This run uses the ASAP7 PDK with modified .lib files. The gates' delay, capacitance and power values were changed, so the results differ from those of the original ASAP7. The other PDK files (.lef, .gds, wire RC) are unchanged.

[config.mk]
export PLATFORM = asap7
export DESIGN_NAME = nand_target_responder
export DESIGN_NICKNAME = d
export VERILOG_FILES = /design/src/rtl/nand_target_responder.sv
export SDC_FILE = /design/constraint.sdc
export NUM_CORES = 1
export LEC_CHECK = 0
export BC_NLDM_LIB_FILES = /design/modified/asap7sc7p5t_AO_RVT_FF_nldm_211120.lib /design/modified/asap7sc7p5t_INVBUF_RVT_FF_nldm_220122.lib /design/modified/asap7sc7p5t_OA_RVT_FF_nldm_211120.lib /design/modified/asap7sc7p5t_SIMPLE_RVT_FF_nldm_211120.lib /design/modified/asap7sc7p5t_SEQ_RVT_FF_nldm_220123.lib
export BUFFER_PORTS_ARGS = -buffer_cell BUFx2_ASAP7_75t_R
export CAP_MARGIN = 0
export CORE_ASPECT_RATIO = 0.7
export CORE_MARGIN = 0.75
export CORE_UTILIZATION = 35
export CORNER = BC
export DETAILED_ROUTE_END_ITERATION = 6
export GPL_ROUTABILITY_DRIVEN = 0
export PLACE_DENSITY_LB_ADDON = 0.3
export SLEW_MARGIN = 10
export SYNTH_ARGS = -nofsm -noshare
export SYNTH_HDL_FRONTEND = slang
export SYNTH_SLANG_ARGS = --single-unit
[constraint.sdc]
# times in ps, capacitances in fF
create_clock -name iSystemClock -period 300 [get_ports iSystemClock]
set_input_delay 15 -clock iSystemClock [delete_from_list [all_inputs] [get_ports iSystemClock]]
set_output_delay 15 -clock iSystemClock [all_outputs]
set_load 5 [all_outputs]
[src/rtl/nand_target_responder.sv]
// Single-way SDR NAND target: oversampled pin decode, one page of storage, ID/status/read/program.
// Optional NTR_FAIL_INJECT_EN adds iFailInject to force FAIL on program confirm.
module nand_target_responder #(
   parameter int unsigned PageBytes       = 64,
   parameter logic [39:0] IDBytes         = 40'h2C_64_44_4B_A9,
   parameter int unsigned ReadBusyCycles  = 200,
   parameter int unsigned ProgBusyCycles  = 600,
   parameter int unsigned ResetBusyCycles = 100
) (
   input  logic       iSystemClock,
   input  logic       iModuleReset_n,
   input  logic       I_NAND_CE,
   input  logic       I_NAND_WE,
   input  logic       I_NAND_RE,
   input  logic       I_NAND_ALE,
   input  logic       I_NAND_CLE,
   input  logic       I_NAND_WP,
   input  logic [7:0] iDQFromController,
   output logic [7:0] oDQToController,
   output logic       oDQOutEnable,
   output logic       O_NAND_RB
`ifdef NTR_FAIL_INJECT_EN
   ,
   input  logic       iFailInject
`endif
);

   localparam int unsigned ColW = $clog2(PageBytes);
   typedef logic [ColW-1:0] col_t;
   typedef enum logic [2:0] {IDLE, ADDR, DATA_IN, BUSY, DATA_OUT, ID_OUT, STATUS_OUT} state_t;
   typedef enum logic [1:0] {OP_ID, OP_READ, OP_PROG} op_t;

   // Active-low strobes reset to their idle-high level so release never looks like an edge.
   localparam logic [13:0] SyncRst = 14'h0027;

   logic [13:0] syncA, syncB;
   logic        weQ, reQ;
   logic        ceLow, weS, reS, aleS, cleS, wpS;
   logic [7:0]  dqS;
   logic        weRise, reFall, reRise, cmdStrobe, addrStrobe, dataStrobe;

   state_t      state, afterBusy;
   op_t         op;
   logic        busy, fail, dqEn;
   logic [31:0] busyCnt;
   logic [2:0]  addrCnt, addrNeed, idIdx;
   logic [7:0]  colLo, dqData, idByte;
   col_t        column;
   logic [7:0]  page [PageBytes];

   always_ff @(posedge iSystemClock or negedge iModuleReset_n) begin
      if (!iModuleReset_n) begin
         syncA <= SyncRst;
         syncB <= SyncRst;
         weQ   <= 1'b1;
         reQ   <= 1'b1;
      end else begin
         syncA <= {iDQFromController, I_NAND_WP, I_NAND_CLE, I_NAND_ALE, I_NAND_RE, I_NAND_WE, I_NAND_CE};
         syncB <= syncA;
         weQ   <= syncB[1];
         reQ   <= syncB[2];
      end
   end

   assign ceLow = ~syncB[0];
   assign weS   = syncB[1];
   assign reS   = syncB[2];
   assign aleS  = syncB[3];
   assign cleS  = syncB[4];
   assign wpS   = syncB[5];
   assign dqS   = syncB[13:6];

   assign weRise     = weS & ~weQ & ceLow;
   assign reFall     = ~reS & reQ & ceLow;
   assign reRise     = reS & ~reQ & ceLow;
   assign cmdStrobe  = weRise & cleS & ~aleS;
   assign addrStrobe = weRise & aleS & ~cleS;
   assign dataStrobe = weRise & ~aleS & ~cleS & (state == DATA_IN);

   always_comb begin
      idByte = 8'h00;
      case (idIdx)
         3'd0:    idByte = IDBytes[39:32];
         3'd1:    idByte = IDBytes[31:24];
         3'd2:    idByte = IDBytes[23:16];
         3'd3:    idByte = IDBytes[15:8];
         3'd4:    idByte = IDBytes[7:0];
         default: idByte = 8'h00;
      endcase
   end

   always_ff @(posedge iSystemClock) begin
      if (dataStrobe && wpS) page[column] <= dqS;
   end

   always_ff @(posedge iSystemClock or negedge iModuleReset_n) begin
      if (!iModuleReset_n) begin
         state     <= IDLE;
         afterBusy <= IDLE;
         op        <= OP_ID;
         busy      <= 1'b0;
         busyCnt   <= '0;
         addrCnt   <= '0;
         addrNeed  <= '0;
         idIdx     <= '0;
         colLo     <= '0;
         column    <= '0;
         fail      <= 1'b0;
         dqData    <= '0;
         dqEn      <= 1'b0;
      end else begin
         // The busy timer runs independently of state so a status read cannot stall it.
         if (busy) begin
            if (busyCnt == '0) begin
               busy <= 1'b0;
               if (state == BUSY) state <= afterBusy;
            end else begin
               busyCnt <= busyCnt - 32'd1;
            end
         end

         if (!ceLow) begin
            dqEn <= 1'b0;
            if (state != BUSY && state != IDLE) state <= IDLE;
         end else if (cmdStrobe) begin
            if (dqS == 8'hFF) begin
               state     <= BUSY;
               afterBusy <= IDLE;
               busy      <= 1'b1;
               busyCnt   <= ResetBusyCycles - 1;
               column    <= '0;
               fail      <= 1'b0;
               dqEn      <= 1'b0;
            end else if (dqS == 8'h70) begin
               state <= STATUS_OUT;
            end else if (!busy) begin
               case (dqS)
                  8'h90: begin state <= ADDR; op <= OP_ID;   addrNeed <= 3'd1; addrCnt <= '0; end
                  8'h00: begin state <= ADDR; op <= OP_READ; addrNeed <= 3'd5; addrCnt <= '0; end
                  8'h80: begin state <= ADDR; op <= OP_PROG; addrNeed <= 3'd5; addrCnt <= '0; end
                  8'h30: if (state == ADDR && op == OP_READ) begin
                     state     <= BUSY;
                     afterBusy <= DATA_OUT;
                     busy      <= 1'b1;
                     busyCnt   <= ReadBusyCycles - 1;
                  end
                  8'h10: if (state == DATA_IN) begin
                     state     <= BUSY;
                     afterBusy <= IDLE;
                     busy      <= 1'b1;
                     busyCnt   <= ProgBusyCycles - 1;
`ifdef NTR_FAIL_INJECT_EN
                     fail      <= ~wpS | iFailInject;
`else
                     fail      <= ~wpS;
`endif
                  end
                  default: ;
               endcase
            end
         end else if (addrStrobe && state == ADDR && addrCnt < addrNeed) begin
            addrCnt <= addrCnt + 3'd1;
            if (addrCnt == 3'd0) begin
               colLo  <= dqS;
               column <= col_t'(dqS);
            end else if (addrCnt == 3'd1) begin
               column <= col_t'({dqS, colLo});
            end
            if (addrCnt + 3'd1 == addrNeed) begin
               if (op == OP_ID) begin
                  state <= ID_OUT;
                  idIdx <= '0;
               end else if (op == OP_PROG) begin
                  state <= DATA_IN;
               end
            end
         end else if (dataStrobe) begin
            column <= column + col_t'(1);
         end else if (reFall) begin
            case (state)
               DATA_OUT:   begin dqData <= page[column]; dqEn <= 1'b1; end
               ID_OUT:     begin dqData <= idByte;       dqEn <= 1'b1; end
               STATUS_OUT: begin dqData <= {wpS, ~busy, ~busy, 4'b0000, fail}; dqEn <= 1'b1; end
               default: ;
            endcase
         end else if (reRise) begin
            dqEn <= 1'b0;
            if (state == DATA_OUT) column <= column + col_t'(1);
            if (state == ID_OUT && idIdx < 3'd5) idIdx <= idIdx + 3'd1;
         end
      end
   end

   // Output stage; CE gating uses the synchronized pin directly so release is not delayed by the FSM.
   always_ff @(posedge iSystemClock or negedge iModuleReset_n) begin
      if (!iModuleReset_n) begin
         oDQToController <= 8'h00;
         oDQOutEnable    <= 1'b0;
         O_NAND_RB       <= 1'b1;
      end else begin
         oDQToController <= dqData;
         oDQOutEnable    <= dqEn & ceLow;
         O_NAND_RB       <= ~busy;
      end
   end

endmodule

[asap7_excerpts/config.mk]
# From asap7/config.mk (excerpt)
# A value set with ?= is a default, which the design's own settings replace.
export DONT_USE_CELLS          = *x1p*_ASAP7* *xp*_ASAP7*
export DONT_USE_CELLS          += SDF* ICG*
export PLACE_DENSITY ?= 0.60
export MIN_ROUTING_LAYER       ?= M2
export MIN_CLK_ROUTING_LAYER   ?= M4
export MAX_ROUTING_LAYER       ?= M7
[asap7_excerpts/tech.lef]
# From asap7/lef/asap7_tech_1x_201209.lef (excerpt)
LAYER M2
  TYPE ROUTING ;
  DIRECTION HORIZONTAL ;
  WIDTH 0.018 ;
  PITCH 0.045 0.036 ;
END M2
LAYER M3
  TYPE ROUTING ;
  DIRECTION VERTICAL ;
  PITCH 0.036 ;
  WIDTH 0.018 ;
END M3
LAYER M4
  TYPE ROUTING ;
  DIRECTION HORIZONTAL ;
  PITCH 0.048 ;
  WIDTH 0.024 ;
END M4
LAYER M5
  TYPE ROUTING ;
  DIRECTION VERTICAL ;
  PITCH 0.048 ;
  WIDTH 0.024 ;
END M5
LAYER M6
  TYPE ROUTING ;
  DIRECTION HORIZONTAL ;
  PITCH 0.064 ;
  WIDTH 0.032 ;
END M6
LAYER M7
  TYPE ROUTING ;
  DIRECTION VERTICAL ;
  PITCH 0.064 ;
  WIDTH 0.032 ;
  TYPE ROUTING ;
  DIRECTION VERTICAL ;
END M7
# From asap7/lef/asap7sc7p5t_28_R_1x_220121a.lef (excerpt)
SITE asap7sc7p5t
  CLASS CORE ;
  SIZE 0.054 BY 0.270 ;
END asap7sc7p5t
[asap7_excerpts/setRC.tcl]
# From asap7/setRC.tcl (excerpt)
# Resistance in kohm and capacitance in fF, per um of wire. Final timing uses extracted values instead.
set_layer_rc -layer M2 -resistance 4.62311E-02 -capacitance 1.84542E-01
set_layer_rc -layer M3 -resistance 3.63251E-02 -capacitance 1.53955E-01
set_layer_rc -layer M4 -resistance 2.03083E-02 -capacitance 1.89434E-01
set_layer_rc -layer M5 -resistance 1.93005E-02 -capacitance 1.71593E-01
set_layer_rc -layer M6 -resistance 1.18619E-02 -capacitance 1.76146E-01
set_layer_rc -layer M7 -resistance 1.25311E-02 -capacitance 1.47030E-01
set_wire_rc -signal -resistance 3.23151E-02 -capacitance 1.73323E-01
set_wire_rc -clock -resistance 5.13971E-02 -capacitance 1.44549E-01
[asap7_excerpts/modified/cells.lib]
/* Modified .lib (not the original ASAP7 values) */
/* An excerpt, not the whole library; the values are the modified ones that the flow read. Cells:
   for some kinds of gate, the type with the most instances after synthesis of the first run. It
   also covers part of the worst setup path after synthesis of the first run. Delay tables are given
   for some arcs of that path, cut to the rows and columns near its slews and loads. Where several
   tables fit an arc's edges, the slowest sets its delay; tables that set no delay on this path are
   left out. Further tables are examples, with their first few index points only. Units and nominal
   conditions, the same in each file, are given once. Everything else is left out. */
/* /design/modified/asap7sc7p5t_AO_RVT_FF_nldm_211120.lib (modified) */
library (asap7sc7p5t_AO_RVT_FF_nldm_211120) {
  delay_model : table_lookup;
  capacitive_load_unit (1,ff);
  leakage_power_unit : "1pW";
  time_unit : "1ps";
  voltage_unit : "1V";
  input_threshold_pct_fall : 50;
  input_threshold_pct_rise : 50;
  nom_voltage : 0.77;
  output_threshold_pct_fall : 50;
  output_threshold_pct_rise : 50;
  slew_lower_threshold_pct_fall : 10;
  slew_lower_threshold_pct_rise : 10;
  slew_upper_threshold_pct_fall : 90;
  slew_upper_threshold_pct_rise : 90;
  lu_table_template (delay_template_7x7_x1) {
    variable_1 : input_net_transition;
    variable_2 : total_output_net_capacitance;
  }
  power_lut_template (power_template_7x7_x1) {
    variable_1 : input_transition_time;
    variable_2 : total_output_net_capacitance;
  }
  cell (AO221x1_ASAP7_75t_R) {
    area : 0.1458;
    pin (Y) {
      direction : output;
      function : "(A1 * A2) + (B1 * B2) + (C)";
      timing () {
        related_pin : "C";
        timing_sense : positive_unate;
        timing_type : combinational;
        when : "(A1 * !A2 * !B1 * !B2)";
        cell_rise (delay_template_7x7_x1) {
          index_1 ("5, 10, 20");
          index_2 ("0.72, 1.44");
          values ( \
            "20.6255, 24.0533", \
            "23.1209, 26.5427", \
            "27.3783, 30.7935" \
          );
        }
      }
    }
    pin (A1) {
      direction : input;
      capacitance : 0.681717;
    }
    pin (A2) {
      direction : input;
      capacitance : 0.637276;
    }
    pin (B1) {
      direction : input;
      capacitance : 0.741566;
    }
    pin (B2) {
      direction : input;
      capacitance : 0.698862;
    }
    pin (C) {
      direction : input;
      capacitance : 0.694736;
    }
  }
  cell (AOI21x1_ASAP7_75t_R) {
    area : 0.11664;
    leakage_power () {
      value : 95.3353;
    }
    pin (Y) {
      direction : output;
      function : "(!A1 * !B) + (!A2 * !B)";
      internal_power () {
        related_pin : "B";
        when : "(!A1 * !A2)";
        rise_power (power_template_7x7_x1) {
          index_1 ("5, 10");
          index_2 ("0.36, 0.72");
          values ( \
            "0.321552, 0.326286", \
            "0.316141, 0.318767" \
          );
        }
      }
    }
    pin (A1) {
      direction : input;
      capacitance : 1.61173;
    }
    pin (A2) {
      direction : input;
      capacitance : 1.4167;
    }
    pin (B) {
      direction : input;
      capacitance : 1.61411;
    }
  }
}
/* /design/modified/asap7sc7p5t_INVBUF_RVT_FF_nldm_220122.lib (modified) */
library (asap7sc7p5t_INVBUF_RVT_FF_nldm_211120) {
  lu_table_template (delay_template_7x7_x1) {
    variable_1 : input_net_transition;
    variable_2 : total_output_net_capacitance;
  }
  cell (BUFx2_ASAP7_75t_R) {
    area : 0.0729;
    leakage_power () {
      value : 100.895;
    }
    pin (Y) {
      direction : output;
      function : "A";
    }
    pin (A) {
      direction : input;
      capacitance : 0.652057;
    }
  }
  cell (BUFx3_ASAP7_75t_R) {
    area : 0.08748;
    pin (Y) {
      direction : output;
      function : "A";
      timing () {
        related_pin : "A";
        timing_sense : positive_unate;
        timing_type : combinational;
        cell_fall (delay_template_7x7_x1) {
          index_1 ("10, 20, 40");
          index_2 ("5.76, 11.52");
          values ( \
            "15.3938, 19.4735", \
            "18.0166, 22.1071", \
            "22.1243, 26.2953" \
          );
        }
      }
    }
    pin (A) {
      direction : input;
      capacitance : 0.78367;
    }
  }
  cell (INVx1_ASAP7_75t_R) {
    area : 0.04374;
    leakage_power () {
      value : 33.2685;
    }
    pin (Y) {
      direction : output;
      function : "!A";
      timing () {
        related_pin : "A";
        timing_sense : negative_unate;
        timing_type : combinational;
        cell_fall (delay_template_7x7_x1) {
          index_1 ("40, 80, 160");
          index_2 ("1.44, 2.88");
          values ( \
            "18.0932, 25.9851", \
            "22.9697, 33.3892", \
            "28.6408, 42.6214" \
          );
        }
      }
    }
    pin (A) {
      direction : input;
      capacitance : 1.01874;
    }
  }
}
/* /design/modified/asap7sc7p5t_OA_RVT_FF_nldm_211120.lib (modified) */
library (asap7sc7p5t_OA_RVT_FF_nldm_211120) {
  lu_table_template (delay_template_7x7_x1) {
    variable_1 : input_net_transition;
    variable_2 : total_output_net_capacitance;
  }
  cell (OA211x2_ASAP7_75t_R) {
    area : 0.11664;
    pin (Y) {
      direction : output;
      function : "(A1 * B * C) + (A2 * B * C)";
      timing () {
        related_pin : "C";
        timing_sense : positive_unate;
        timing_type : combinational;
        when : "(A1 * A2 * B)";
        cell_fall (delay_template_7x7_x1) {
          index_1 ("5, 10, 20");
          index_2 ("1.44, 2.88");
          values ( \
            "43.1585, 47.7765", \
            "45.5863, 50.2254", \
            "50.8026, 55.4495" \
          );
        }
      }
    }
    pin (A1) {
      direction : input;
      capacitance : 0.573636;
    }
    pin (A2) {
      direction : input;
      capacitance : 0.604644;
    }
    pin (B) {
      direction : input;
      capacitance : 0.463238;
    }
    pin (C) {
      direction : input;
      capacitance : 0.474097;
    }
  }
  cell (OA21x2_ASAP7_75t_R) {
    area : 0.10206;
    leakage_power () {
      value : 259.281;
    }
    pin (Y) {
      direction : output;
      function : "(A1 * B) + (A2 * B)";
    }
    pin (A1) {
      direction : input;
      capacitance : 0.655458;
    }
    pin (A2) {
      direction : input;
      capacitance : 0.687399;
    }
    pin (B) {
      direction : input;
      capacitance : 0.6745;
    }
  }
}
/* /design/modified/asap7sc7p5t_SIMPLE_RVT_FF_nldm_211120.lib (modified) */
library (asap7sc7p5t_SIMPLE_RVT_FF_nldm_250407) {
  lu_table_template (delay_template_7x7) {
    variable_1 : input_net_transition;
    variable_2 : total_output_net_capacitance;
  }
  power_lut_template (power_template_7x7) {
    variable_1 : input_transition_time;
    variable_2 : total_output_net_capacitance;
  }
  cell (AND2x2_ASAP7_75t_R) {
    area : 0.08748;
    cell_leakage_power : 112.409;
    leakage_power () {
      value : 112.409;
    }
    pin (Y) {
      direction : output;
      function : "(A * B)";
      internal_power () {
        related_pin : "B";
        rise_power (power_template_7x7) {
          index_1 ("5, 10");
          index_2 ("1.44, 2.88");
          values ( \
            "0.352259, 0.364022", \
            "0.346933, 0.357215" \
          );
        }
      }
    }
    pin (A) {
      direction : input;
      capacitance : 0.831325;
    }
    pin (B) {
      direction : input;
      capacitance : 0.848206;
    }
  }
  cell (AND4x2_ASAP7_75t_R) {
    area : 0.11664;
    pin (Y) {
      direction : output;
      function : "(A * B * C * D)";
      timing () {
        related_pin : "D";
        timing_sense : positive_unate;
        timing_type : combinational;
        cell_fall (delay_template_7x7) {
          index_1 ("10, 20");
          index_2 ("1.44, 2.88");
          values ( \
            "15.0752, 17.2161", \
            "18.3123, 20.4379" \
          );
        }
      }
    }
    pin (A) {
      direction : input;
      capacitance : 0.965567;
    }
    pin (B) {
      direction : input;
      capacitance : 0.902054;
    }
    pin (C) {
      direction : input;
      capacitance : 0.898709;
    }
    pin (D) {
      direction : input;
      capacitance : 0.924774;
    }
  }
  cell (NAND2x1_ASAP7_75t_R) {
    area : 0.08748;
    cell_leakage_power : 123.409;
    leakage_power () {
      value : 123.409;
    }
    pin (Y) {
      direction : output;
      function : "(!A) + (!B)";
      timing () {
        related_pin : "A";
        timing_sense : negative_unate;
        timing_type : combinational;
        cell_rise (delay_template_7x7) {
          index_1 ("5, 10");
          index_2 ("0.72, 1.44");
          values ( \
            "7.28964, 9.17177", \
            "8.83034, 10.7237" \
          );
        }
      }
    }
    pin (A) {
      direction : input;
      capacitance : 1.4782;
    }
    pin (B) {
      direction : input;
      capacitance : 1.48035;
    }
  }
  cell (NOR2x1_ASAP7_75t_R) {
    area : 0.08748;
    cell_leakage_power : 88.9934;
    leakage_power () {
      value : 88.9934;
    }
    pin (Y) {
      direction : output;
      function : "(!A * !B)";
      timing () {
        related_pin : "A";
        timing_sense : negative_unate;
        timing_type : combinational;
        cell_rise (delay_template_7x7) {
          index_1 ("5, 10, 20");
          index_2 ("0.72, 1.44, 2.88");
          values ( \
            "8.03138, 10.2675, 14.6409", \
            "9.47399, 11.7814, 16.1768", \
            "11.3325, 14.0836, 18.9676" \
          );
        }
      }
    }
    pin (A) {
      direction : input;
      capacitance : 1.61237;
    }
    pin (B) {
      direction : input;
      capacitance : 1.6342;
    }
  }
  cell (OR3x1_ASAP7_75t_R) {
    area : 0.08748;
    cell_leakage_power : 127.412;
    leakage_power () {
      value : 127.412;
    }
    pin (Y) {
      direction : output;
      function : "(A) + (B) + (C)";
    }
    pin (A) {
      direction : input;
      capacitance : 0.908636;
    }
    pin (B) {
      direction : input;
      capacitance : 0.85233;
    }
    pin (C) {
      direction : input;
      capacitance : 0.898313;
    }
  }
  cell (OR5x1_ASAP7_75t_R) {
    area : 0.11664;
    pin (Y) {
      direction : output;
      function : "(A) + (B) + (C) + (D) + (E)";
      timing () {
        related_pin : "E";
        timing_sense : positive_unate;
        timing_type : combinational;
        cell_fall (delay_template_7x7) {
          index_1 ("20, 40, 80");
          index_2 ("0.72, 1.44");
          values ( \
            "30.7565, 33.6409", \
            "32.9202, 35.8181", \
            "35.6595, 38.6479" \
          );
        }
      }
    }
    pin (A) {
      direction : input;
      capacitance : 0.788603;
    }
    pin (B) {
      direction : input;
      capacitance : 0.726244;
    }
    pin (C) {
      direction : input;
      capacitance : 0.723459;
    }
    pin (D) {
      direction : input;
      capacitance : 0.724023;
    }
    pin (E) {
      direction : input;
      capacitance : 0.780692;
    }
  }
  cell (TIEHIx1_ASAP7_75t_R) {
    area : 0.04374;
    cell_leakage_power : 1.17619;
    leakage_power () {
      value : 1.17619;
    }
    pin (H) {
      direction : output;
      function : "1";
    }
  }
  cell (XNOR2x2_ASAP7_75t_R) {
    area : 0.16038;
    cell_leakage_power : 194.5;
    leakage_power () {
      value : 194.5;
    }
    pin (Y) {
      direction : output;
      function : "(A * B) + (!A * !B)";
      timing () {
        related_pin : "A";
        timing_sense : non_unate;
        timing_type : combinational;
        cell_rise (delay_template_7x7) {
          index_1 ("5, 10");
          index_2 ("1.44, 2.88, 5.76");
          values ( \
            "32.7618, 36.3443, 42.7761", \
            "34.5873, 38.1783, 44.6037" \
          );
        }
      }
    }
    pin (A) {
      direction : input;
      capacitance : 1.158;
    }
    pin (B) {
      direction : input;
      capacitance : 1.08534;
    }
  }
}
/* /design/modified/asap7sc7p5t_SEQ_RVT_FF_nldm_220123.lib (modified) */
library (asap7sc7p5t_SEQ_RVT_FF_nldm_220123) {
  lu_table_template (delay_template_7x7) {
    variable_1 : input_net_transition;
    variable_2 : total_output_net_capacitance;
  }
  power_lut_template (passive_power_template_7x1) {
    variable_1 : input_transition_time;
  }
  cell (DFFASRHQNx1_ASAP7_75t_R) {
    area : 0.37908;
    pin (QN) {
      direction : output;
      function : "IQN";
      timing () {
        related_pin : "CLK";
        timing_sense : non_unate;
        timing_type : rising_edge;
        cell_rise (delay_template_7x7) {
          index_1 ("5, 10");
          index_2 ("2.88, 5.76");
          values ( \
            "51.399, 62.1416", \
            "53.0951, 63.8354" \
          );
        }
      }
    }
    pin (CLK) {
      direction : input;
      capacitance : 0.538373;
    }
    pin (D) {
      direction : input;
      capacitance : 0.667069;
    }
    pin (RESETN) {
      direction : input;
      capacitance : 0.859113;
    }
    pin (SETN) {
      direction : input;
      capacitance : 1.24597;
    }
    ff (IQN,IQNN) {
      clear : "!SETN";
      clocked_on : "CLK";
      next_state : "!D";
      preset : "!RESETN";
    }
  }
  cell (DFFHQNx1_ASAP7_75t_R) {
    area : 0.2916;
    leakage_power () {
      value : 221.526;
    }
    pin (QN) {
      direction : output;
      function : "IQN";
    }
    pin (CLK) {
      direction : input;
      capacitance : 0.558551;
      internal_power () {
        when : "(!D * !QN)";
        fall_power (passive_power_template_7x1) {
          index_1 ("5, 10, 20");
          values ( \
            "0.664244, 0.658882, 0.65411" \
          );
        }
      }
    }
    pin (D) {
      direction : input;
      capacitance : 0.664844;
    }
    ff (IQN,IQNN) {
      clocked_on : "CLK";
      next_state : "!D";
    }
  }
}
Results with the modified .lib:
* After elaboration in Yosys (flattened, before gate mapping)
Memory sizes are Yosys's and may differ from the RTL's. Cells that the tools add are included.
Word-level totals: flip-flop bits (word level) 112, memory bits (writable) 512, bits of input ports 16, output and inout bits 10, word-level logic and storage cells 214, memories 1
Cells by class: add/subtract/negate cells 4, $lt $le $gt $ge 2, eq/ne operators 40, multiplexer cells 83, bitwise logic cells 27, reductions and logical operators 37
Memories:
- page | depth 64, bits a word 8, rd ports 1, clocked after memory_dff 0, write ports 1, RTL line 49 | logic [7:0] page [PageBytes];
Operators by type and width (number):
- 32-bit two-way mux | 9
- 3-bit two-way mux | 33
- 32-bit case mux with 2 select lines | 1
- 6-bit two-way mux | 9
- 8-bit case mux with 5 select lines | 1
- 6-bit AND reduction | 6
- 32-bit logical NOT | 1
- 32-bit by 1-bit subtractor with 32-bit output, second input constant | 1
- 8-bit equality test, second input constant | 3
- 1-bit two-way mux | 24
- 8-bit case mux with 3 select lines | 1
- 1-bit AND | 14
- 1-bit inverter | 13
- 3-bit by 2-bit equality test with 1-bit output, second input constant | 4
- 3-bit equality test, second input constant | 4
- 2-bit by 1-bit != test with 1-bit output, second input constant | 6
- 3-bit != test, second input constant | 4
- 3-bit case mux with 2 select lines | 2
- 2-bit nonzero test | 6
- 3-bit nonzero test | 4
- 4-bit nonzero test | 3
- 2-bit != test, second input constant | 5
- 3-bit by 1-bit equality test with 1-bit output, second input constant | 3
- 3-bit case mux with 3 select lines | 1
- 26 further kinds | 35

* Longest topological paths before layout
Gate-level depths: netlist of the first run.
word-level depth 11, depth in mapped cells 12

* Worst setup path after synthesis of the first run
No wires, ideal clock.
path kind register -> register, from register syncB[0], to register dqData[0], setup time 17.0 ps, arrival 295.4 ps, slack -12.4 ps, stages on the path, launching flop included 10, path buffers 2, period minus slack after synthesis 312.4 ps, cell sequence DFFASRHQNx1 -> INVx1 -> OR5x1 -> BUFx3 -> AND4x2 -> OA211x2 -> BUFx3 -> OA211x2 -> AOI21x1 -> AO221x1
On the way: cells in the longest elaborated chain, start to end 8, elaborated cells between the ends (all ways) 16
Ends and longest elaborated chain:
- start, declared | RTL line 36 | logic [13:0] syncA, syncB;
- start signal, assigned | RTL line 54 | syncB <= SyncRst;
- start signal, assigned | RTL line 59 | syncB <= syncA;
- 1-bit inverter (no line) *
- 1-bit AND | RTL line 73 | assign weRise = weS & ~weQ & ceLow;
- 1-bit AND (2 in series) | RTL line 77 | assign addrStrobe = weRise & aleS & ~cleS;
- 1-bit logical AND (2 in series) | RTL line 161 | end else if (addrStrobe && state == ADDR && addrCnt < addrNeed) begin
- 1-bit inverter (no line)
- 6-bit AND reduction (no line) *
- end signal, assigned | RTL line 181 | DATA_OUT: begin dqData <= page[column]; dqEn <= 1'b1; end
- end signal, assigned | RTL line 182 | ID_OUT: begin dqData <= idByte; dqEn <= 1'b1; end
- end signal, assigned | RTL line 183 | STATUS_OUT: begin dqData <= {wpS, ~busy, ~busy, 4'b0000, fail}; dqEn <= 1'b1; end
- end, declared | RTL line 47 | logic [7:0] colLo, dqData, idByte;
Every way passes the cells marked *; elsewhere a longest branch is shown, timed or not. A chain may end at the register's enable or synchronous reset.

* Worst setup path in the final report of the first run
from register column[0], to register dqData[0]
On the way: cells in the longest elaborated chain, start to end 2
Ends and longest elaborated chain:
- start, declared | RTL line 48 | col_t column;
- start signal, assigned | RTL line 165 | column <= col_t'(dqS);
- start signal, assigned | RTL line 167 | column <= col_t'({dqS, colLo});
- start signal, assigned | RTL line 178 | column <= column + col_t'(1);
- memory 64 x 8 bit
- 8-bit case mux with 3 select lines | RTL line 180 | case (state)
No other way between the ends.

* Use of the excerpt's cells after synthesis of the first run
Cells by type:
- DFFHQNx1 | number 512, area 149.299 um2
- AOI21x1 | number 384, area 44.790 um2
- AND2x2 | number 339, area 29.656 um2
- NAND2x1 | number 281, area 24.582 um2
- BUFx2 | number 246, area 17.933 um2
- OA21x2 | number 213, area 21.739 um2
- INVx1 | number 180, area 7.873 um2
- OA211x2 | number 150, area 17.496 um2
- OR3x1 | number 133, area 11.635 um2
- DFFASRHQNx1 | number 109, area 41.320 um2
- NOR2x1 | number 69, area 6.036 um2
- AO221x1 | number 22, area 3.208 um2
- BUFx3 | number 22, area 1.925 um2
- XNOR2x2 | number 20, area 3.208 um2
- AND4x2 | number 3, area 0.350 um2
- OR5x1 | number 3, area 0.350 um2
- TIEHIx1 | number 1, area 0.044 um2
- other types (32) | number 568, area 58.889 um2
- total | number 3255, area 440.331 um2

* Worst setup path after synthesis of the first run, arc by arc
No wires, ideal clock.
Launch: path kind register -> register, clock arrival at the launching flip-flop 0.0 ps
Arcs:
- DFFASRHQNx1 | timing arc CLK->QN, transitions rise->rise, slew at the input 0.0 ps, fanout 5, load 4.47 fF, arc delay 55.6 ps
- INVx1 | timing arc A->Y, transitions rise->fall, slew at the input 40.5 ps, fanout 3, load 2.09 fF, arc delay 21.7 ps
- OR5x1 | timing arc E->Y, transitions fall->fall, slew at the input 26.9 ps, fanout 1, load 0.78 fF, arc delay 31.8 ps
- BUFx3 | timing arc A->Y, transitions fall->fall, slew at the input 10.8 ps, fanout 6, load 6.92 fF, arc delay 16.4 ps
- AND4x2 | timing arc D->Y, transitions fall->fall, slew at the input 12.4 ps, fanout 3, load 2.04 fF, arc delay 16.8 ps
- OA211x2 | timing arc C->Y, transitions fall->fall, slew at the input 8.7 ps, fanout 1, load 0.78 fF, arc delay 42.8 ps
- BUFx3 | timing arc A->Y, transitions fall->fall, slew at the input 15.3 ps, fanout 8, load 7.91 fF, arc delay 18.3 ps
- OA211x2 | timing arc C->Y, transitions fall->fall, slew at the input 13.9 ps, fanout 1, load 1.61 fF, arc delay 48.2 ps
- AOI21x1 | timing arc B->Y, transitions fall->rise, slew at the input 18.6 ps, fanout 1, load 0.68 fF, arc delay 16.8 ps
- AO221x1 | timing arc C->Y, transitions rise->rise, slew at the input 19.7 ps, fanout 1, load 0.67 fF, arc delay 27.0 ps
End of the path: arrival 295.4 ps, data required time 283.0 ps, slack -12.4 ps

Results with the modified .lib:
==> impl_results.md, run 1 <==
- Outcome: finished with violations
- Failing checks: setup timing
- Tightest Pin Transition: 265.0 ps
- Initial Util: 35.34%
- CP required: between 300 and 400 ps
- Clock Tree Root: BUFx8
- Yosys reg bits: roughly 620
- Final #Nets: 3696
- Top-Level Pins: 26
- Startpoint types: flop
- Utilization after layout: 40.35%
- Area grow syn2layout: 14.18%
- Worst hold path type: in2reg
- Routed M3 length: between 4 and 5 mm
- Worst Hold Slack: a little under 9 ps
- Share of cells above drive strength 1: roughly 40%
- PortBufs: 25
- Yosys top cell area share: roughly a third
- CP Class: reg2reg
- RSZ-0062 raised after global routing: true
- Post-synth top flop: DFFHQNx1
- Worst skew pair latency: roughly 74 ps
- MaxCap Viol Count: 0
- Total CTS buffers: 28
- Post-Layout Cell Count: between 3000 and 4000
- CTS tree: built
- Total design power: roughly 0.0065 W
- Largest net degree at the start of global routing: between 60 and 70
- Vias: approximately 33000
- Setup violators final: 73
- Final hold violations: 0
- Die Span X: approximately 44 um
- Post-layout instance area: approximately 500 sq um
- Crit Path Max Fanout: 11
- Number of DRC markers in iteration 0: between 700 and 800
- Slack of the critical path: -41.42 ps
- Core area: 0.001246 sq mm
- Die area: about 0.0014 sq mm
- WL M4: between 1.5 and 2 mm
- Synth top area cells: DFFHQNx1 34%, AOI21x1 10%, DFFASRHQNx1 9.4%
- Mapped Cells: ~3300
- First-pass GRT wire length: about 17 mm
- Initial DRT Pass Iterations: 4
- Synthesized area: approximately 440 sq um
- Async SR Flop Fraction: 17.55%
- Min Tclk post-route: 341.4 ps
- Placed instance area: around 470 sq um
- Routed Antenna Nets: 0
- Sink Count: approximately 620
- Yosys warns: 1
- Rel. slew slack: between 10% and 20%
- Fmax: roughly 2900 MHz
- Lkg Pwr: between 500 and 600 nW
- Peak supply drop: 5.803 mV
- Critical R2R Launch: column[0]
- Cell taking the most area after synthesis: DFFHQNx1
- Startpoint of the worst hold path: iDQFromController[1]
- Power Density: 13010 mW/mm^2
- Clk buf depth: 3
- WL M2: ~5.3 mm
- Synth unique cells: 49
- Grt ovf: 0
- Avg WL per Cell: around 3.0 um
- Final Max Slew Viols: 0
- CTS HTree Levels: 1
- DPL Wire Length: roughly 8.5 mm
- Top sig layer: M6
- Drt via density: about 8.2
- CP Capture Type: flop
- Avg Inst Size Synth: 0.1353 sq um
- Site Rows: around 110
- Final WL: 12.07 mm
- Worst Clk Skew: 12.39 ps
- Die H: a little over 30 um
- # diodes: 0
- WP data arrival: around 390 ps
- Post-synthesis sequential area ratio: between 40% and 50%
- Total GRT Usage: 10.22%
- Clock-pin slew on the worst setup and hold paths: approximately 17 ps
- Crit path from: column[0]
- DRC errors left: 0
- Final Cycle Share: 113.8%
- Placed Instances: 3757
- Vias in the first global route: 26980
[critical path, stage by stage, from the launching register on]
cell and delay [ps]:
DFFASRHQNx1 54, BUFx6f 17, BUFx3 13, BUFx6f 11
BUFx12f 12, BUFx3 15, AND2x2 15, AO21x1 28
OAI21x1 23, OA21x2 34, AO32x1 42, OR4x1 16
AO221x1 31
[Yosys cell counts (102+ instances only)]
cell         number
AO21x1          102
OA211x2         150
AND2x2          339
BUFx2           246
INVx1           180
OA21x2          213
NAND2x1         281
DFFHQNx1        512
OR3x1           133
AOI21x1         384
DFFASRHQNx1     109
AND3x1          205
[layout by cell type (no fill, tap or decap), types with 15 or more instances in the layout]
cell / synthesis / final
AOI21x1: 384 / 384
OAI22x1: 28 / 28
AND2x2: 339 / 332
AO21x1: 102 / 101
OR2x2: 65 / 51
NOR2x1: 69 / 54
OA211x2: 150 / 150
AO221x1: 22 / 21
BUFx16f: 0 / 26
OA22x2: 21 / 21
OAI21x1: 27 / 27
NAND2x1: 281 / 271
BUFx2: 246 / 135
OR3x1: 133 / 133
NOR2x2: 0 / 15
OA21x2: 213 / 213
XNOR2x2: 20 / 20
INVx1: 180 / 176
BUFx3: 22 / 307
DFFHQNx1: 512 / 512
BUFx6f: 5 / 108
AND4x1: 28 / 26
AND3x1: 205 / 205
TIEHIx1: 1 / 109
DFFASRHQNx1: 109 / 109
[metrics by stage]
stage / setup TNS, ps / setup slack [ps]
final: -986.3 / -41.42
after global routing: -1432 / -44.49
after CTS: -386.6 / -30.63
after detailed placement: -937.2 / -31.48
after global placement: -717.6 / -32.33
after floorplan: -3.416 / -3.416
[final cells by class]
type                    instances  area (sq um)
well taps                     273         7.961
inverters                     185         8.384
flip-flops and latches        621         190.6
clock inverters                12        0.8311
fillers                      5694         743.2
multi-input cells            2170         223.2
clock buffers                  40         11.17
tie cells                     109         4.768
repair buffers                564         55.78
repair inverters                1       0.08748
[report_power, final]
part | leakage (nW) | switching (W) | internal, W
clock | 13.4 | 0.00120 | 0.000624
combinational | 403 | 0.00131 | 0.000734
sequential | 116 | 0.0000146 | 0.00265
total | 532 | 0.00253 | 0.00401
[per-layer routing]
metal  global-route usage, %  up-vias
M6                         0        0
M1                         -    11830
M3                     17.20     2145
M5                    0.6107        7
M2                     28.55    18470
M7                         0        -
M4                     3.899      106
[registers in the layout, summed over array words and instances, names as in the netlist, 3 cells and up]
register and flops:
column 6, colLo 6, addrCnt 3, page 512, idIdx 3, busyCnt 32
state 3, oDQToController 8, dqData 8, syncA 14, syncB 14
[logic make-up (layout without fill, tap and decap cells)]
logic type	Yosys count	after routing	share of synthesized area (%)
DFF	621	621	43.29
and+or+nand+nor	1155	1155	23.28
AOI/OAI and AO/OA	990	990	25.77
buffers and inverters	463	802	6.735
xor gates and xnor gates	25	25	0.9139
other	1	109	0.009933
[path summary, 6_finish.rpt]
| check | cells past startpoint | to | slack [ps] |
|---|---|---|---|
| setup / recovery | 12 | dqData[0] | -41 |
| hold / removal | 8 | syncA[7] | 9 |
| setup reg to reg | 12 | dqData[0] | -41 |
| hold reg to reg | 1 | syncB[10] | 35 |
| max in group asynchronous | 8 | idIdx[0] | 230 |
| min in group asynchronous | 7 | dqData[6] | 14 |
[repair_timing]
item | CTS | global route
gates cloned | 1 | 4
gates resized for setup | 48 | 84
endpoints found under the setup margin | 118 | 207
pin swaps | 28 | 42
setup buffers | 11 | 44
hold buffers | 106 | 0
hold endpoints to repair | 49 | 0
(Power assumes the default switching activity.)
==> inputs of run 2 (changes only) <==
ABC_AREA = 1   (was not set)
clock period = 330 ps   (was 300 ps; I/O delays follow)
Results with the modified .lib:
==> impl_results.md, run 2 <==
- Max reg flops: 512 (unchanged)
- Tightest Pin Transition: 219.9 ps (was 265.0 ps)
- Die Span X: 44.07 um (was 43.89 um)
- Clock Tree Root: BUFx16f (was BUFx8)
- Post-Layout Cell Count: 4118 (was 3975)
- Number of DRC markers in iteration 0: 712 (was 765)
- Die H: 31.30 um (was 31.18 um)
- CTS HTree Levels: 1 (unchanged)
- Grt ovf: 0 (unchanged)
- Final Cycle Share: 99.45% (was 113.8%)
- Yosys top cell area share: 33.63% (was 33.91%)
- Startpoint types: flop (unchanged)
- Yosys warns: 1 (unchanged)
- Setup violators final: 0 (was 73)
- Share of cells above drive strength 1: 18.77% (was 40.33%)
- Top-count cell post-synth: AO21x1 (was DFFHQNx1)
- Clock-pin slew on the worst setup and hold paths: 18 ps (was 17 ps)
- CTS tree: built (unchanged)
- CP Class: reg2reg (unchanged)
- Drt via density: 7.761 (was 8.192)
- Post-synth top flop: DFFHQNx1 (unchanged)
- CP Capture Type: flop (unchanged)
- DPL Wire Length: 7.208 mm (was 8.485 mm)
- Lkg Pwr: 454.0 nW (was 531.7 nW)
- Placed Instances: 3952 (was 3757)
- Final WL: 10.95 mm (was 12.07 mm)
- Routed Antenna Nets: 0 (unchanged)
- MaxCap Viol Count: 0 (unchanged)
- Async SR Flop Fraction: 17.55% (unchanged)
- Worst Hold Slack: 8.105 ps (was 8.723 ps)
- Fmax: 3047 MHz (was 2929 MHz)
- Vias in the first global route: 27190 (was 26980)
- Largest net degree at the start of global routing: 66 (was 67)
- Worst Clk Skew: 11.25 ps (was 12.39 ps)
- Vias: 31960 (was 32560)
- Sink Count: 621 (unchanged)
- Rel. slew slack: 31.29% (was 17.19%)
- PortBufs: 25 (unchanged)
- Most frequent cells in the layout: 616 x AO21x1, 512 x DFFHQNx1, 480 x INVx1 (was 512 x DFFHQNx1, 384 x AOI21x1, 332 x AND2x2)
- Min Tclk post-route: 328.2 ps (was 341.4 ps)
- Top Registers: page x512, busyCnt x32 (unchanged)
- Total CTS buffers: 28 (unchanged)
- RSZ-0062 raised after global routing: true (unchanged)
- Initial Util: 35.13% (was 35.34%)
- Dpl ws: 6.631 ps (was -31.48 ps)
- Final hold violations: 0 (unchanged)
- Final #Nets: 3836 (was 3696)
- Slack of the critical path: 1.819 ps (was -41.42 ps)
- DRC errors left: 0 (unchanged)
- Post-layout instance area: 483.9 sq um (was 502.8 sq um)
- Cell count of the worst reg-to-reg path: 12 (unchanged)
- Synth unique cells: 43 (was 49)
- Cell taking the most area after synthesis: DFFHQNx1 (unchanged)
- Synth top area cells: DFFHQNx1 34%, AO21x1 12%, DFFASRHQNx1 9.3% (was DFFHQNx1 34%, AOI21x1 10%, DFFASRHQNx1 9.4%)
- Commonest non-fill, non-tap cell in the layout: AO21x1 (was DFFHQNx1)
- Core area: 0.001264 sq mm (was 0.001246 sq mm)
- Initial DRT Pass Iterations: 6 (was 4)
- First-pass GRT wire length: 16.10 mm (was 17.25 mm)
- Crit Path Max Fanout: 32 (was 11)
- Fillers: 5952 (was 5694)
- Worst hold path type: in2async (was in2reg)
- WP data arrival: 372 ps (was 391 ps)
- Area grow syn2layout: 8.998% (was 14.18%)
- Peak supply drop: 8.341 mV (was 5.803 mV)
- Post-synthesis sequential area ratio: 42.94% (was 43.29%)
- Die area: 0.001379 sq mm (was 0.001368 sq mm)
- # diodes: 0 (unchanged)
- CP required: 374 ps (was 349 ps)
- Total GRT Usage: 9.273% (was 10.22%)
- Avg WL per Cell: 2.660 um (was 3.035 um)
- Mapped Cells: 3608 (was 3255)
- Site Rows: 110 (was 109)
- Placed instance area: 458.9 sq um (was 471.0 sq um)
- Power Density: 12610 mW/mm^2 (was 13010 mW/mm^2)
- Final Max Slew Viols: 0 (unchanged)
- Top-Level Pins: 26 (unchanged)
- Yosys reg bits: 621 (unchanged)
- Total design power: 0.006104 W (was 0.006540 W)
- Clk buf depth: 3 (unchanged)
- Worst skew pair latency: 67 ps (was 74 ps)
- Outcome: complete, no violations (was finished with violations)
- Commonest cells post-synth: 616 x AO21x1, 512 x DFFHQNx1, 490 x INVx1 (was 512 x DFFHQNx1, 384 x AOI21x1, 339 x AND2x2)
- Register bank with the most flops: page (unchanged)
- Synthesized area: 444.0 sq um (was 440.3 sq um)
- Avg Inst Size Synth: 0.1230 sq um (was 0.1353 sq um)
## run 2: cell count changes in the layout (fill, tap and decap cells not counted), moves of 165 or more
cell,previous run,this run
AND3x1,205,436
BUFx3,307,142
INVx1,176,480
OA21x2,213,23
AO21x1,101,616
AOI21x1,384,51
## run 2: cell type report
type | instances | area, sq um | area share (%)
repair buffers | 327 | 30.05 | 6.210
tie cells | 109 | 4.768 | 0.9852
well taps | 276 | 8.048 | 1.663
clock buffers | 42 | 15.37 | 3.176
clock inverters | 10 | 0.8019 | 0.1657
flip-flops and latches | 621 | 190.6 | 39.39
multi-input cells | 2203 | 209.7 | 43.33
inverters | 530 | 24.58 | 5.080
## run 2: worst max-delay path, cell delays in order, from the launching register on
cell         delay, ps
DFFASRHQNx1         68
BUFx3               26
NOR2x2              21
BUFx6f              20
AO22x2              47
OR3x1               13
NAND2x1              6
OR2x2               17
NAND2x1             12
NAND2x1             14
NAND2x1             12
OAI21x1             16
NAND2x1             11
## run 2: worst paths after layout
check / startpoint / end / slack [ps]
max: column[1] / dqData[3] / 2
min: iModuleReset_n / afterBusy[2] / 8
max reg2reg: column[1] / dqData[3] / 2
min reg2reg: syncA[11] / syncB[11] / 35
max in group asynchronous: iModuleReset_n / weQ / 241
min in group iSystemClock: I_NAND_RE / syncA[2] / 16
## run 2: report_power, final
part / internal [W] / leakage [nW] / switching (W)
sequential: 0.00243 / 133 / 0.0000247
clock: 0.000817 / 18.9 / 0.00111
combinational: 0.000425 / 302 / 0.00130
## run 2: timing repair
item,CTS,global route
hold buffers,104,0
endpoints found under the hold margin,55,0
gates resized for setup,0,9
endpoints found under the setup margin,0,26
setup buffers,0,10
## run 2: kinds of logic (layout without fill, tap and decap cells)
family	count (synthesis)	in the layout	share of synthesized area, %
other	1	109	0.009852
AND/OR/NAND/NOR	1363	1363	28.78
buffers and inverters	783	909	9.895
AO/OA/AOI/OAI	829	829	17.98
XOR/XNOR	11	11	0.3974
flip-flops	621	621	42.94
## run 2: metrics by stage
stage | util (%) | setup TNS [ps]
final | 38.29 | 0
after global routing | 38.29 | -2.877
after CTS | 38.19 | 0
after detailed placement | 36.31 | 0
after global placement | 36.31 | 0
after floorplan | - | 0
## run 2: routing by layer
metal  up-vias  share of wire [%]  GRT usage, %  routed length [um]
M7           -                  0             0                   0
M6           0                  0             0                   0
M5           0                1.2        0.8260                 133
M4         108                 10         1.922                1132
M3        1892                 42         16.50                4653
M2       17840                 46         26.10                5032
M1       12120                  -             -                   -
==> inputs of run 3 (changes only) <==
CELL_PAD_IN_SITES_DETAIL_PLACEMENT = 0   (was not set)
CELL_PAD_IN_SITES_GLOBAL_PLACEMENT = 1   (was not set)
Results with the modified .lib:
==> impl_results.md, run 3 (synthesis results as in run 2) <==
- Outcome: complete, no violations (unchanged)
- Total GRT Usage: 9.852% (was 9.273%)
- Site Rows: 110 (unchanged)
- Sink Count: 621 (unchanged)
- Critical R2R Launch: column[0] (was column[1])
- Number of DRC markers in iteration 0: 802 (was 712)
- Crit Path Max Fanout: 23 (was 32)
- DPL Wire Length: 7.658 mm (was 7.208 mm)
- MaxCap Viol Count: 0 (unchanged)
- Setup Total Neg Slack: 0 ps (unchanged)
- Clock group share of total power: 31.3% (was 31.5%)
- Comb pwr share: 29.0% (was 28.2%)
- Dpl ws: 0.7180 ps (was 6.631 ps)
- Share of cells above drive strength 1: 19.71% (was 18.77%)
- Largest net degree at the start of global routing: 73 (was 66)
- Startpoint types: flop (unchanged)
- Psw: 0.002462 W (was 0.002431 W)
- Slack of the critical path: 6.809 ps (was 1.819 ps)
- PortBufs: 25 (unchanged)
- Die area: 0.001379 sq mm (unchanged)
- Fillers: 6199 (was 5952)
- Area grow syn2layout: 9.862% (was 8.998%)
- CP most frequent cell: NAND2x1 (unchanged)
- Most frequent cells in the layout: 616 x AO21x1, 512 x DFFHQNx1, 474 x INVx1 (was 616 x AO21x1, 512 x DFFHQNx1, 480 x INVx1)
- WP data arrival: 370 ps (was 372 ps)
- CTS tree: built (unchanged)
- Rel. slew slack: 16.83% (was 31.29%)
- Slowest stage delay, CP: 58 ps (was 68 ps)
- Register bank with the most flops: page (unchanged)
- Final Max Slew Viols: 0 (unchanged)
- Slowest CP cell: DFFASRHQNx1 (unchanged)
- DRC errors left: 0 (unchanged)
- Initial DRT Pass Iterations: 6 (unchanged)
- Cell count of the worst reg-to-reg path: 13 (was 12)
- Setup violators final: 0 (unchanged)
- Total design power: 0.006170 W (was 0.006104 W)
- Final WL: 11.57 mm (was 10.95 mm)
- Min Tclk post-route: 323.2 ps (was 328.2 ps)
- Worst skew pair latency: 64 ps (was 67 ps)
- Max reg flops: 512 (unchanged)
- CTS HTree Levels: 1 (unchanged)
- Top Registers: page x512, busyCnt x32 (unchanged)
- CP Capture Type: flop (unchanged)
- Tightest Pin Transition: 266.2 ps (was 219.9 ps)
- Internal power: 0.003708 W (was 0.003673 W)
- Placed instance area: 461.7 sq um (was 458.9 sq um)
- CP Cell Sequence: BUFx6f > BUFx3 > BUFx6f > BUFx3 > AO21x1 > AOI21x1 > OR3x1 > NAND3x1 > NAND2x1 > NAND2x1 > NAND2x1 > OAI21x1 > NAND2x1 (was BUFx3 > NOR2x2 > BUFx6f > AO22x2 > OR3x1 > NAND2x1 > OR2x2 > NAND2x1 > NAND2x1 > NAND2x1 > OAI21x1 > NAND2x1)
- Switch share: 39.89% (was 39.82%)
- Final Cycle Share: 97.94% (was 99.45%)
- Clock-pin slew on the worst setup and hold paths: 17 ps (was 18 ps)
- Routed Antenna Nets: 0 (unchanged)
- CP required: 377 ps (was 374 ps)
- Initial Util: 35.13% (unchanged)
- Fmax: 3094 MHz (was 3047 MHz)
- Top-Level Pins: 26 (unchanged)
- # diodes: 0 (unchanged)
- Grt ovf: 0 (unchanged)
- RR Endpoint: dqData[7] (was dqData[3])
- Final #Nets: 3862 (was 3836)
- Post-layout instance area: 487.7 sq um (was 483.9 sq um)
- Clock Tree Root: BUFx16f (unchanged)
- Core area: 0.001264 sq mm (unchanged)
- RSZ-0062 raised after global routing: true (unchanged)
- Avg WL per Cell: 2.793 um (was 2.660 um)
- Peak supply drop: 8.242 mV (was 8.341 mV)
- CP Class: reg2reg (unchanged)
- Lkg Pwr: 459.3 nW (was 454.0 nW)
- Drt via density: 7.726 (was 7.761)
- Final hold violations: 0 (unchanged)
- Commonest non-fill, non-tap cell in the layout: AO21x1 (unchanged)
- Worst hold path type: in2async (unchanged)
- Register share of total power: 39.8% (was 40.2%)
- Vias: 32010 (was 31960)
- Power Density: 12650 mW/mm^2 (was 12610 mW/mm^2)
- Vias in the first global route: 27370 (was 27190)
- Reg2reg setup slack: 7 ps (was 2 ps)
- Worst Clk Skew: 9.507 ps (was 11.25 ps)
- Clk buf depth: 3 (unchanged)
- First-pass GRT wire length: 16.87 mm (was 16.10 mm)
- Die Span X: 44.07 um (unchanged)
- Worst Hold Slack: 14.48 ps (was 8.105 ps)
- Die H: 31.30 um (unchanged)
- Total CTS buffers: 29 (was 28)
run 3: changes by cell type in the layout (fill, tap and decap cells not counted), sizes merged:
cell	previous run	this run
BUF	369	398
INV	540	535
CKINVDC	0	1
run 3: metal layers:
metal  GRT usage [%]  routed length (um)  up-vias
M7                 0                   0        -
M4             1.707                 924       84
M2             28.63                5690    18160
M5            0.7126                 114        0
M6                 0                   0        0
M3             17.19                4844     1595
M1                 -                   -    12170
run 3: worst max path at each step:
stage / from / to / slack (ps) / cells after the start
2_1_floorplan: busyCnt[1] / busyCnt[21] / 7 / 10
3_3_place_gp: state[1] / page[37][6] / -2 / 13
3_5_place_dp: state[1] / page[45][6] / 0.7 / 13
4_1_cts: column[1] / dqData[6] / 4 / 13
5_1_grt: column[0] / dqData[6] / -0.4 / 13
6_report: column[0] / dqData[7] / 7 / 13
run 3: timing repair:
action                                  CTS  global route
setup buffers                             1            11
hold endpoints to repair                 80             0
endpoints found under the setup margin    7            83
hold buffers                            104             0
resized for setup                         1            25
gates cloned                              0             0
pin swaps                                 0             9
run 3: layout make-up:
class	count	area, sq um	share of cell area, %
inverter	530	24.70	5.064
clock inverter	6	0.6853	0.1405
tap	276	8.048	1.650
sequential	621	190.6	39.08
clock buffer	46	15.72	3.222
multi-input combinational	2203	210.1	43.08
tie	109	4.768	0.9775
timing repair buffer	352	33.08	6.783
run 3: critical path, delay by kind of cell, from the launching register on:
kind | cells | cell delay, ps
buffers and inverters | 4 | 75
AOI/OAI and AO/OA | 3 | 73
and+or+nand+nor | 6 | 80
DFF | 1 | 58
run 3: through the flow:
step,std cells,util (%)
global placement,3975,36.54
floorplan,3716,-
CTS,4132,38.45
detailed placement,3975,36.54
global route,4143,38.59
finish,4143,38.59
run 3: power groups by stage:
stage / combinational, W / sequential, W / clock [W]
2_1_floorplan: 0.00133 / 0.00253 / 0
3_3_place_gp: 0.00174 / 0.00254 / 0
3_5_place_dp: 0.00174 / 0.00254 / 0
4_1_cts: 0.00176 / 0.00246 / 0.00195
5_1_grt: 0.00186 / 0.00245 / 0.00203
6_report: 0.00179 / 0.00245 / 0.00193
